===== src/rtl/spdif_bmc_encoder_if.sv =====
// Sample-pair handshake between the PCM source and the S/PDIF transmitter.
// A transfer happens on a clk edge where i_valid and o_ready are both high.
interface spdif_bmc_encoder_if #(
    parameter int unsigned DATA_W = 24
);
    logic [DATA_W-1:0] i_left;
    logic [DATA_W-1:0] i_right;
    logic              i_valid;
    logic              o_ready;

    modport master (
        output i_left,
        output i_right,
        output i_valid,
        input  o_ready
    );

    modport slave (
        input  i_left,
        input  i_right,
        input  i_valid,
        output o_ready
    );
endinterface


===== src/rtl/spdif_bmc_encoder.sv =====
// IEC 60958 subframe builder and biphase-mark line encoder, paced by a half-cell strobe.
// Optional SPDIF_CHSTAT_EN adds i_chstat, whose bit n becomes the C bit of frame n.
module spdif_bmc_encoder #(
    parameter int unsigned DATA_W           = 24,
    parameter int unsigned FRAMES_PER_BLOCK = 192
) (
    input  logic                clk,
    input  logic                i_rst,
    input  logic                ena,
    spdif_bmc_encoder_if.slave  s_if,
`ifdef SPDIF_CHSTAT_EN
    input  logic [31:0]         i_chstat,
`endif
    output logic                o_spdif,
    output logic                o_underrun,
    output logic                o_block_start
);

    localparam int unsigned FW = (FRAMES_PER_BLOCK > 1) ? $clog2(FRAMES_PER_BLOCK) : 1;
    localparam logic [FW-1:0] LAST_FRAME = FW'(FRAMES_PER_BLOCK - 1);
    localparam logic [7:0] PRE_B = 8'b11101000;
    localparam logic [7:0] PRE_M = 8'b11100010;
    localparam logic [7:0] PRE_W = 8'b11100100;

    typedef enum logic [1:0] {StIdle, StPre, StBits} state_e;

    state_e            state_q;
    logic [5:0]        hc_q;
    logic              right_q;
    logic [FW-1:0]     frame_q;
    logic              full_q;
    logic [DATA_W-1:0] hold_l_q, hold_r_q, work_l_q, work_r_q;
    logic              v_q, inv_q, spdif_q, underrun_q, block_start_q;
`ifdef SPDIF_CHSTAT_EN
    logic [31:0]       chstat_q;
`endif

    logic [7:0]        pat;
    logic [DATA_W-1:0] cur;
    logic [23:0]       sample;
    logic              c_bit;
    logic [31:0]       payload;
    logic [4:0]        slot_idx;
    logic              pre_lvl;
    logic              line_d;
    logic              frame_start;

    always_comb begin
        pat    = right_q ? PRE_W : ((frame_q == '0) ? PRE_B : PRE_M);
        cur    = right_q ? work_r_q : work_l_q;
        sample = 24'(cur) << (24 - DATA_W);
`ifdef SPDIF_CHSTAT_EN
        c_bit  = (32'(frame_q) < 32'd32) ? chstat_q[5'(frame_q)] : 1'b0;
`else
        c_bit  = 1'b0;
`endif
        // payload bit k carries slot k+4; bit 27 is even parity over the rest
        payload        = '0;
        payload[23:0]  = sample;
        payload[24]    = v_q;
        payload[25]    = 1'b0;
        payload[26]    = c_bit;
        payload[27]    = ^payload[26:0];
        slot_idx       = hc_q[5:1] - 5'd4;
        // preamble polarity is latched from the line level just before half-cell 0
        pre_lvl        = (hc_q == 6'd0) ? spdif_q : inv_q;
        if (state_q == StBits) begin
            line_d = hc_q[0] ? (spdif_q ^ payload[slot_idx]) : ~spdif_q;
        end else begin
            line_d = pat[~hc_q[2:0]] ^ pre_lvl;
        end
    end

    assign frame_start = ena && (state_q == StPre) && (hc_q == 6'd0) && !right_q;

    always_ff @(posedge clk) begin
        if (i_rst) begin
            state_q       <= StIdle;
            hc_q          <= '0;
            right_q       <= 1'b0;
            frame_q       <= '0;
            full_q        <= 1'b0;
            hold_l_q      <= '0;
            hold_r_q      <= '0;
            work_l_q      <= '0;
            work_r_q      <= '0;
            v_q           <= 1'b0;
            inv_q         <= 1'b0;
            spdif_q       <= 1'b0;
            underrun_q    <= 1'b0;
            block_start_q <= 1'b0;
`ifdef SPDIF_CHSTAT_EN
            chstat_q      <= '0;
`endif
        end else begin
            underrun_q    <= 1'b0;
            block_start_q <= 1'b0;
            if (s_if.i_valid && !full_q) begin
                full_q   <= 1'b1;
                hold_l_q <= s_if.i_left;
                hold_r_q <= s_if.i_right;
            end
            if (ena) begin
                if (state_q == StIdle) begin
                    state_q <= StPre;
                    hc_q    <= '0;
                end else begin
                    spdif_q <= line_d;
                    hc_q    <= hc_q + 6'd1;
                    if (hc_q == 6'd0) inv_q <= spdif_q;
                    if (frame_start) begin
                        block_start_q <= (frame_q == '0);
                        if (full_q) begin
                            work_l_q <= hold_l_q;
                            work_r_q <= hold_r_q;
                            v_q      <= 1'b0;
                            full_q   <= 1'b0;
                        end else begin
                            work_l_q   <= '0;
                            work_r_q   <= '0;
                            v_q        <= 1'b1;
                            underrun_q <= 1'b1;
                        end
`ifdef SPDIF_CHSTAT_EN
                        if (frame_q == '0) chstat_q <= i_chstat;
`endif
                    end
                    if (hc_q == 6'd7) begin
                        state_q <= StBits;
                    end else if (hc_q == 6'd63) begin
                        state_q <= StPre;
                        right_q <= ~right_q;
                        if (right_q) begin
                            frame_q <= (frame_q == LAST_FRAME) ? '0 : frame_q + FW'(1);
                        end
                    end
                end
            end
        end
    end

    assign s_if.o_ready  = ~full_q;
    assign o_spdif       = spdif_q;
    assign o_underrun    = underrun_q;
    assign o_block_start = block_start_q;

endmodule


===== src/flat_wrapper.sv =====
// flat-port wrapper written by rule: the top's interface ports become plain ports
module spdif_bmc_encoder_flat 
#(
    parameter int unsigned DATA_W           = 24,
    parameter int unsigned FRAMES_PER_BLOCK = 192
)
  (clk, i_rst, ena, o_spdif, o_underrun, o_block_start, s_if_i_left, s_if_i_right, s_if_i_valid, s_if_o_ready);
  spdif_bmc_encoder_if #(.DATA_W(DATA_W)) s_if_i ();
  input  logic clk;
  input  logic i_rst;
  input  logic ena;
  output logic o_spdif;
  output logic o_underrun;
  output logic o_block_start;
  input wire logic [$bits(s_if_i.i_left)-1:0] s_if_i_left;
  input wire logic [$bits(s_if_i.i_right)-1:0] s_if_i_right;
  input wire logic [$bits(s_if_i.i_valid)-1:0] s_if_i_valid;
  output wire logic [$bits(s_if_i.o_ready)-1:0] s_if_o_ready;
  assign s_if_i.i_left = s_if_i_left;
  assign s_if_i.i_right = s_if_i_right;
  assign s_if_i.i_valid = s_if_i_valid;
  assign s_if_o_ready = s_if_i.o_ready;
  spdif_bmc_encoder #(.DATA_W(DATA_W), .FRAMES_PER_BLOCK(FRAMES_PER_BLOCK)) u_core (.clk(clk), .i_rst(i_rst), .ena(ena), .s_if(s_if_i), .o_spdif(o_spdif), .o_underrun(o_underrun), .o_block_start(o_block_start));
endmodule

===== config.mk =====
export PLATFORM = asap7
export DESIGN_NAME = spdif_bmc_encoder_flat
export DESIGN_NICKNAME = d
export VERILOG_FILES = /design/src/rtl/spdif_bmc_encoder_if.sv /design/src/rtl/spdif_bmc_encoder.sv /design/src/flat_wrapper.sv
export SDC_FILE = /design/constraint.sdc
export NUM_CORES = 1
export LEC_CHECK = 0
export ABC_AREA = 1
export BUFFER_PORTS_ARGS = -buffer_cell BUFx4_ASAP7_75t_R
export CORE_ASPECT_RATIO = 0.8
export CORE_MARGIN = 1.5
export CORE_UTILIZATION = 40
export CORNER = WC
export DETAILED_ROUTE_END_ITERATION = 10
export GPL_ROUTABILITY_DRIVEN = 1
export PLACE_DENSITY = 0.62
export SYNTH_ARGS = -nofsm -noshare
export SYNTH_HDL_FRONTEND = slang
export SYNTH_SLANG_ARGS = --single-unit

===== constraint.sdc =====
# times in ps, capacitances in fF
create_clock -name clk -period 660 [get_ports clk]
set_input_delay 132 -clock clk [delete_from_list [all_inputs] [get_ports clk]]
set_output_delay 132 -clock clk [all_outputs]
set_load 2 [all_outputs]

After elaboration in Yosys (flattened, before gate mapping). Index checks and enable logic that the tools add are counted.

Register bits: 119. Input bits: 52. Output and inout bits: 4.

$add $sub $neg: 3. $lt $le $gt $ge: 2. Equality and inequality tests: 5. Muxes and demuxes: 23. Bitwise operators: 10. Reductions and logical operators: 17.

Operator list (count): 24-bit 2-to-1 mux (3); 27-bit parity (1); 8-bit 2-to-1 mux (2); 1-bit 2-to-1 mux (11); 8-bit by 1-bit adder with 8-bit output, second input constant (1); 8-bit == test, second input constant (1); 8-bit zero test (1); 1-bit inverter (7); 6-bit by 1-bit adder with 6-bit output, second input constant (1); 6-bit by 3-bit == test with 1-bit output, second input constant (1); 6-bit == test, second input constant (1); 6-bit zero test (1); 5-bit by 6-bit < comparator with 1-bit output, second input constant (1); 2-bit 2-to-1 mux (3); 6-bit 2-to-1 mux (1); 1-bit binary-select mux with 5-bit select (1); 5-bit AND reduction (1); 5-bit by 3-bit subtractor with 5-bit output, second input constant (1); 1-bit logical AND (4); 3-bit by 4-bit < comparator with 1-bit output, second input constant (1); 4-bit 2-to-1 mux (1); 2-bit AND reduction (2); 4-bit AND reduction (1); 4-bit OR reduction (1); other kinds (9) (11).

Longest topological paths before layout. Gate-level depths: netlist of run 1.

Depth after elaboration: 7. Gate-level depth with buffers: 19.

Worst setup path after synthesis of run 1. No wires, ideal clock.

Kind: register to register. Start: register u_core.hc_q[3]. End: register u_core.frame_q[6]. Library setup time: 27.3 ps. Arrival: 540.2 ps. Data required time: 632.7 ps. Slack: 92.5 ps. Cell stages (with the launch flop): 13. Buffers on the path: 1. Clock period less this slack: 567.5 ps. Cells stage by stage: DFFHQNx1 > INVx1 > AND3x1 > AND3x2 > AND2x2 > NAND2x2 > INVx2 > AND3x1 > INVx1 > OR4x1 > NAND2x1 > OA211x2 > BUFx3.

Longest elaborated chain between the ends: 3.

RTL lines: start: declaration (RTL line spdif_bmc_encoder.sv:28) `logic [5:0] hc_q;`; start signal: assignment (RTL line spdif_bmc_encoder.sv:109) `hc_q <= hc_q + 6'd1;`; 6-bit by 3-bit == test with 1-bit output (RTL line spdif_bmc_encoder.sv:128) `if (hc_q == 6'd7) begin`; 1-bit inverter (no line); 5-bit AND reduction (no line) (*); end signal: assignment (RTL line spdif_bmc_encoder.sv:134) `frame_q <= (frame_q == LAST_FRAME) ? '0 : frame_q + FW'(1);`; end: declaration (RTL line spdif_bmc_encoder.sv:30) `logic [FW-1:0] frame_q;`.

Mark *: on every way between the ends. The rest lies on a longest branch, timed or not. A chain may end at the register's enable or synchronous reset.

Worst setup path in the final report of run 1.
Start: register u_core.right_q. End: register u_core.spdif_q, in the netlist u_core.o_spdif.

Longest elaborated chain between the ends: 7.

RTL lines: start: declaration (RTL line spdif_bmc_encoder.sv:29) `logic right_q;`; start signal: assignment (RTL line spdif_bmc_encoder.sv:132) `right_q <= ~right_q;`; 24-bit 2-to-1 mux (RTL line spdif_bmc_encoder.sv:50) `cur = right_q ? work_r_q : work_l_q;`; 27-bit parity (RTL line spdif_bmc_encoder.sv:63) `payload[27] = ^payload[26:0];`; 1-bit binary-select mux with 5-bit select (RTL line spdif_bmc_encoder.sv:68) `line_d = hc_q[0] ? (spdif_q ^ payload[slot_idx]) : ~spdif_q;`; 1-bit 2-to-1 mux (not written as such) (RTL line spdif_bmc_encoder.sv:68); 1-bit bitwise XOR (RTL line spdif_bmc_encoder.sv:68); 1-bit 2-to-1 mux (RTL line spdif_bmc_encoder.sv:68); 1-bit 2-to-1 mux (*) (RTL line spdif_bmc_encoder.sv:67) `if (state_q == StBits) begin`; end signal: assignment (RTL line spdif_bmc_encoder.sv:108) `spdif_q <= line_d;`; end: declaration (RTL line spdif_bmc_encoder.sv:33) `logic v_q, inv_q, spdif_q, underrun_q, block_start_q;`.

Mark *: on every way between the ends. The rest lies on a longest branch, timed or not. The select of a mux whose other input is x is not followed.

==> results of run 1 <==
## power groups by stage
stage | registers (uW) | clock network, uW | logic, uW
2_1_floorplan | 187 | 0 | 39.3
3_3_place_gp | 188 | 0 | 47.9
3_5_place_dp | 188 | 0 | 48.3
4_1_cts | 182 | 220 | 48.5
5_1_grt | 183 | 227 | 51.0
6_report | 182 | 218 | 48.3
## flip-flops by register name, indices dropped and copies added (netlist names), 2 cells and up
| name | flops |
|---|---|
| u_core.frame_q | 8 |
| u_core.hc_q | 6 |
| u_core.hold_l_q | 24 |
| u_core.hold_r_q | 24 |
| u_core.state_q | 2 |
| u_core.work_l_q | 24 |
| u_core.work_r_q | 24 |
## cell families (layout without fill, tap and decap cells)
group | Yosys count | count (layout)
buf+inv | 232 | 234
compound gates | 224 | 224
flops | 119 | 119
simple gates | 107 | 107
xor+xnor | 25 | 25
## worst max-delay path by stage
stage / start / end / slack [ps] / cells past startpoint
after floorplan: u_core.hc_q[3] / u_core.frame_q[6] / 93 / 12
after global placement: u_core.right_q / u_core.o_spdif / 47 / 14
after detailed placement: u_core.right_q / u_core.o_spdif / 38 / 14
after CTS: u_core.right_q / u_core.o_spdif / 37 / 14
after global routing: u_core.right_q / u_core.o_spdif / 14 / 18
final: u_core.right_q / u_core.o_spdif / 38 / 14
## layout make-up
cell class	instances	area (sq um)	area share, %
multi-input combinational	356	38.6	40.7
sequential	119	34.7	36.6
timing repair buffer	64	6.43	6.77
inverter	139	6.18	6.51
clock buffer	25	5.67	5.97
tap	96	2.80	2.95
clock inverter	6	0.496	0.522
## synthesized netlist by cell type, types with 15 or more instances
cell and count:
INVx1 135, AO32x1 52, AND2x2 15, DFFHQNx1 119, NAND2x1 48, BUFx2 84, OA21x2 106, AND3x1 15
XOR2x2 20, OAI21x1 24, NOR2x1 16
## per-layer routing
layer / up-vias / track usage (%) / wire length, um
M6: 0 / 0 / 0
M1: 2252 / - / -
M7: - / 0 / 0
M4: 37 / 2.47 / 121
M3: 241 / 9.58 / 643
M5: 0 / 1.94 / 42
M2: 3005 / 16.5 / 792
## cell usage in the layout (no fill, tap or decap), drive strengths merged, types with 5 or more instances in the layout
cell type    n
INV        145
DFFHQN     119
OA21       106
BUF         89
AO32        52
NAND2       51
OAI21       24
XOR2        23
NOR2        16
AND3        16
AND2        15
AO21        10
AOI21       10
OAI22        7
OA211        5
## metrics by stage
step	worst slack, ps	utilization [%]
after floorplan	92.5	-
after global placement	46.7	41.6
after detailed placement	38.2	41.6
after CTS	37.0	44.5
after global routing	14.0	44.5
final	38.2	44.5
==> results.md, run 1 <==
Status:
- The flow ran to the end, and the final reports show no timing, DRC or antenna violations.

STA:
- Derived from the worst setup path, the maximum achievable clock frequency is 1.61 GHz.
- The final setup violation count is 0.
- The final hold violation count is 0.
- The part of the cycle the worst path needs is 94.2%.
- For the final database, setup skew stands at 7.82 ps.
- The slew at the pin with the worst max-slew slack is 282 ps.
- The accumulated negative setup slack is 0 ps.
- The number of max-slew violations in the final report was 0.
- The headroom to the max-slew limit is 11.9%.
- Setup repair after global routing left no endpoint under its margin.
- The worst path needs 622 ps of the cycle, external delays included.
- The final-layout worst hold slack is 57.8 ps.

Logic synthesis:
- By area the synthesized netlist is led by DFFHQNx1 40%, OA21x2 12%, BUFx2 7.0%.
- The number of register bits inferred by synthesis is 119.
- After Yosys synthesis, XOR and XNOR cells account for 4.66% of the synthesized area.
- The number of warning messages in the yosys log is 1.
- Counting every instance in the synthesized netlist gives 707.
- The cell taking the most area after synthesis is DFFHQNx1.
- The proportion of netlist area held by the largest area contributor is 39.8%.
- Of the total synthesized cell area, the portion taken by AND, OR, NAND and NOR gates is 11.1%.
- The number of nets in the synthesized netlist is 759.
- The synthesized area divided by synthesized cell count is 0.123 sq um.
- The compound-cell area share of the yosys netlist is 28.5%.
- In the synthesized netlist the dominant register cell turns out to be DFFHQNx1.
- The mapped netlist covers 87.2 sq um.
- The share of the yosys chip area belonging to registers is 39.8%.
- The synthesized netlist devotes 0% of its cell area to adder and majority cells.
- The largest family of logic cells by synthesized area is compound AO/OA/AOI/OAI gates.
- After synthesis, the share of flip-flops with an asynchronous set or reset is 0%.
- The distinct cell type count after synthesis is 34.

Clocking:
- The number of hold buffers added after CTS is 0.
- TritonCTS created 17 clock buffers.
- The post-cts sizing count is 0.
- CTS saw 119 sinks.
- The maximum clock path buffer count is 2.
- The root buffer selected by CTS is BUFx4.
- The CTS tree is done.
- The number of setup buffers added after CTS is 0.
- The H-tree was split into 4 levels.
- Clock-pin slew was measured on the worst setup and hold paths at 22 ps.
- The insertion delay to the later sink of the worst-skew pair is 122 ps.

Critical path:
- The peak fanout along the critical path is 18.
- The launch instance of the worst register-to-register path is u_core.right_q.
- The sort of element at the end of the critical path is a register.
- The category of the most critical setup path is register to register.
- The buffering stage count on the worst path with inverters included is 1.
- The critical path's slowest cell is DFFHQNx3.
- The critical path required time is 758 ps.
- The number of cells on the worst reg-to-reg path is 14.
- Walking the worst path, the cells encountered are BUFx3, NAND2x1, OAI21x1, XOR2x2, XOR2x2, XOR2x2, XOR2x1, AOI21x1, AOI21x1, OAI21x1, AND2x2, OAI21x1, NAND2x1, AOI21x1.
- The highest cell delay on the worst timing path is 115 ps.
- The register-to-register setup slack is 38 ps.
- The kind of cell with the highest combined delay along the critical path is XOR/XNOR gates.
- The arrival time at the worst endpoint is 719 ps.
- The endpoint identified for the worst register-to-register timing path is u_core.o_spdif.
- The kind of launch point of the worst setup path is a register.

Die:
- The die width is 19.5 um.
- 56 I/O pins were placed.
- The initial core utilization is 40.9%.
- The die height is 16.2 um.
- The floorplan has 48 rows.
- The full die area is 316 sq um.
- The core region is 213 sq um.

Detailed routing:
- Once detail routing completed, the nets flagged for antenna violations numbered 0.
- The number of design-rule violations left by the first detailed-router iteration is 132.
- After detailed routing, the average wire length per cell comes to 1.99 um.
- The DRC violation count after routing is 0.
- The overall routed net length is 1600 um.
- The number of vias in the routed layout is 5535.
- For this run, the detailed router's first-pass iteration total came to 3.
- In the routed layout, each cell is associated on average with a via count of 6.88.

Placed design:
- The placed instance area is 88.8 sq um.
- The detailed placer's ending HPWL is 1130 um.
- The count of buffers inserted at the top-level ports is 55.
- The number of placed cells counting well taps is 774.
- At the end of routability-driven placement, the weighted congestion stood at 0.544.

Job:
- The tool flagged a number of max-cap violations equal to 0.

Power and ir drop:
- The net switching power is 97.5 uW.
- The design draws 448 uW.
- For this design the static power due to leakage is 1.25 uW.
- Per report_power, the sequential group accounts for 40.7% of the total.
- The worst-case vdd ir drop is 2.89 mV.
- The share of power burned in the clock network is 48.5%.
- The switching portion of total power is 21.7%.
- Cell internal power was estimated by the tool at 350 uW.
- The relative contribution of combinational cells to total power is 10.8%.
- For this design the ratio of total power to cell area is 4720 nW/um^2.

Layout:
- At the end of the flow, the number of nets in the layout was 749.
- The layout overhead on the synthesized area is 8.81%.
- 0 antenna diodes ended up in the layout.
- The fraction of layout cells with a size suffix above 1 is 36.5%.
- The count of fill cells added during filler insertion is 1035.
- The final instance area is 94.9 sq um.
- Excluding fillers, the count of instances in the completed layout stands at 805.

Global route:
- The number of global-route vias before repair is 4950.
- The global-route usage over all layers is 6.17%.
- The largest net degree at the start of global routing is 66.
- The first global-routing pass estimated 2520 um of wire.
- After global routing the overflow that remains totals 0.

Worst hold path:
- The end point of the most critical hold path is u_core.hold_l_q[3].
- The worst hold path begins at s_if_i_left[3].
- The worst hold path belongs to the class primary input to register.
- The worst hold path passes through 2 cells.
Power figures use the tool's default switching activity.
==> inputs of run 2 (changes only) <==
- CORE_UTILIZATION: 40 -> 50
- PLACE_DENSITY: 0.62 -> 0.73
- clock period: 660 -> 600 ps (I/O delays scaled with it)
==> run 2 against run 1 <==
  * Largest cell class unchanged
  * Largest power group unchanged
  * Clock skew is 0.43 ps higher
  * Sequential share of layout area is 0.30 points lower
  * First-iteration DRC count is 14% lower
  * Global-route usage is 1.2 points higher
  * Hold slack worse by 15 ps
  * Maximum frequency is 3.5% higher
  * Combinational power is 10% higher
  * Design area is 0.81% higher
  * Critical endpoint unchanged
  * Die area is 17% lower
  * The run now ends with setup timing unresolved
  * Setup slack worse by 39 ps
  * Sequential cell count stayed put
==> results.md, run 2 (synthesis results as in run 1) <==
Critical path:
- The reg-to-reg critical path endpoint is u_core.o_spdif.
- The worst setup path is captured at a register.
- The number of cells on the worst reg-to-reg path is 14.
- STA puts the critical path data required time at 701 ps.
- The worst setup path is launched from a register.
- The worst setup path is of the register to register kind.
- The launch instance of the worst register-to-register path is u_core.right_q.
- Data on the critical path arrives at its endpoint at 701 ps.
- Of all nets on the critical path, the largest fanout is 23.
- Setup slack on the worst reg-to-reg path comes out at -0.7 ps.

Power and ir drop:
- Of the total power, the share spent switching nets is 23.4%.
- The share of power burned in the clock network is 46.7%.
- The relative contribution of combinational cells to total power is 11.2%.
- Internal power comes to 364 uW.
- Summed over all nets, the switching power comes to 112 uW.
- The worst-case vdd ir drop is 3.38 mV.
- Of the total power, registers draw 42.1%.
- The power per cell area is 4980 nW/um^2.
- The leakage power of the design is 1.28 uW.

Placed design:
- The count of buffers inserted at the top-level ports is 55.
- The routability-driven placement congestion ratio is 0.556.
- The detailed placer's ending HPWL is 1130 um.

Layout:
- The layout overhead on the synthesized area is 9.69%.
- The fraction of layout cells with a size suffix above 1 is 37.9%.
- The commonest non-fill, non-tap cell in the layout is INVx1.
- The repair_antennas step left the layout with diodes totalling 0.
- The count of fill cells added during filler insertion is 864.
- At the end of the flow, the number of nets in the layout was 760.
- The top cell types in the final layout, fill and taps aside, are 132 x INVx1, 118 x DFFHQNx1, 106 x OA21x2, 56 x BUFx4, 52 x AO32x1.

STA:
- The part of the cycle the worst path needs is 100%.
- The final-layout worst hold slack is 42.7 ps.
- The accumulated negative setup slack is -0.742 ps.
- The final setup violation count is 1.
- The final hold violation count is 0.
- The maximum achievable frequency is 1.66 GHz.
- For the pin with the worst max-slew slack, the measured transition is 252 ps.
- The final critical delay including setup and external delays is 601 ps.
- The headroom to the max-slew limit is 21.1%.
- Setup repair after global routing could not meet its margin everywhere.
- The number of max-slew violations in the final report is 0.
- Once routing completed, OpenROAD measured the worst setup slack at -0.742 ps.
- Across the routed clock network, the largest skew measured is 8.25 ps.

Global route:
- The number of global-route vias before repair came to 5091.
- M2 is the most crowded layer.
- Global routing used 7.39% of the available tracks.
- The fraction of M2 tracks used by global routing is 18.6%.
- The first global-routing pass estimated 2510 um of wire.
- Global routing used 12.7% of the available M3 tracks.
- The largest net degree at the start of global routing is 66.
- The remaining global-route overflow is 0.
- For this run, global-route usage on M4 was measured as 2.60%.

Die:
- In this run the standard cell core region covers 171 sq um.
- The I/O pin count is 56.
- The die covers 263 sq um.
- In this run the horizontal extent of the chip is 17.8 um.
- Measured along the y axis, the die boundary spans 14.8 um.
- The initial core utilization is 51.0%.
- The floorplan has 43 rows.

Clocking:
- The number of sinks handled by clock tree synthesis is 119.
- The maximum level of the CTS H-tree is 4.
- The insertion delay to the later sink of the worst-skew pair is 124 ps.
- Clock tree synthesis inserted a total of 17 buffers.
- The longest clock path from root to sink contains 2 buffers.
- The cell sitting at the root of the clock tree is a BUFx4.
- The CTS tree is done.
- After clock tree synthesis, the clock-pin slew on the worst setup and hold paths is 23 ps.

Worst hold path:
- The number of cells on the worst hold path is 2.
- The end point of the most critical hold path is u_core.hold_l_q[18].
- The worst min-delay path category is primary input to register.
- The worst hold path begins at s_if_i_left[18].

Detailed routing:
- The routed length per placed instance is 1.93 um.
- The first-pass iteration count of the detailed router is 4.
- The DRC violation count after routing is 0.
- The post-detailed-route count of antenna-violating nets is 0.
- Across all layers, the routed design uses 5640 vias.
- The number of design-rule violations left by the first detailed-router iteration is 114.
- Summed over all layers, the routed wires come to 1560 um.
- The ratio of routed vias to standard cells is 6.99.

Status:
- The checks that failed: setup timing.
- The flow ran to the end, but the final reports show violations.

Job:
- Across the run, the number of max-cap violations was 0.
run 2: changes by cell type in the layout (fill, tap and decap cells not counted), moves of 2 or more:
cell | before | now
BUFx12f | 0 | 2
BUFx2 | 4 | 14
BUFx24 | 4 | 2
BUFx3 | 3 | 5
BUFx4f | 3 | 0
INVx3 | 4 | 2
INVx6 | 0 | 3
NAND2x1 | 48 | 46
NAND2x2 | 3 | 5
run 2: power groups by stage:
stage	Combinational [uW]	Sequential, uW	Clock [uW]
2_1_floorplan	43.1	206	0
3_3_place_gp	52.6	206	0
3_5_place_dp	53.1	207	0
4_1_cts	53.4	201	225
5_1_grt	56.0	201	232
6_report	53.3	201	222
run 2: repair_timing:
item,in CTS,in global routing
setup buffers,1,1
cloned,0,0
gates resized for setup,3,7
hold endpoints to repair,0,0
hold buffers,0,0
setup endpoints to repair,1,1
pin swaps,1,5
run 2: critical path, stage by stage, from the launching register on:
cell and delay [ps]:
DFFHQNx3 127, BUFx12f 51, NAND2x1 27, OAI21x1 26, XOR2x2 54, XOR2x2 41
XOR2x2 58, XOR2x1 36, AOI21x1 18, AOI21x1 25, OAI21x1 21, AND2x2 35
OAI21x1 19, NAND2x1 19, AOI21x1 18
run 2: layout make-up:
type / count / area, sq um / area share [%]
Clock buffer: 23 / 4.80 / 5.01
Clock inverter: 9 / 1.12 / 1.17
Inverter: 139 / 6.21 / 6.49
Multi-Input combinational cell: 356 / 38.7 / 40.5
Sequential cell: 119 / 34.7 / 36.3
Tap cell: 86 / 2.51 / 2.62
Timing Repair Buffer: 75 / 7.60 / 7.94
run 2: per-stage QoR:
step	util, %	worst slack (ps)	area, sq um	instances	total power (uW)
final	55.9	-0.742	95.7	807	476
after global routing	55.9	-17.7	95.7	807	489
after floorplan	-	32.5	87.2	707	249
after detailed placement	52.1	-5.58	89.2	773	260
after CTS	55.7	0.916	95.3	806	479
after global placement	52.1	2.74	89.2	773	259
run 2: worst max-delay path by stage:
| stage | start | to | slack (ps) | cells after the start |
|---|---|---|---|---|
| 5_1_grt | u_core.right_q | u_core.o_spdif | -18 | 14 |
| 3_5_place_dp | u_core.right_q | u_core.o_spdif | -6 | 18 |
| 6_report | u_core.right_q | u_core.o_spdif | -0.7 | 14 |
| 2_1_floorplan | u_core.hc_q[3] | u_core.frame_q[6] | 33 | 12 |
| 4_1_cts | u_core.right_q | u_core.o_spdif | 0.9 | 14 |
| 3_3_place_gp | u_core.right_q | u_core.o_spdif | 3 | 18 |
run 2: routing by layer:
| metal | wire, um | part of all wire (%) |
|---|---|---|
| M2 | 722 | 46 |
| M5 | 44 | 2.8 |
| M4 | 118 | 7.6 |
| M7 | 0 | 0 |
| M3 | 676 | 43 |
| M6 | 0 | 0 |
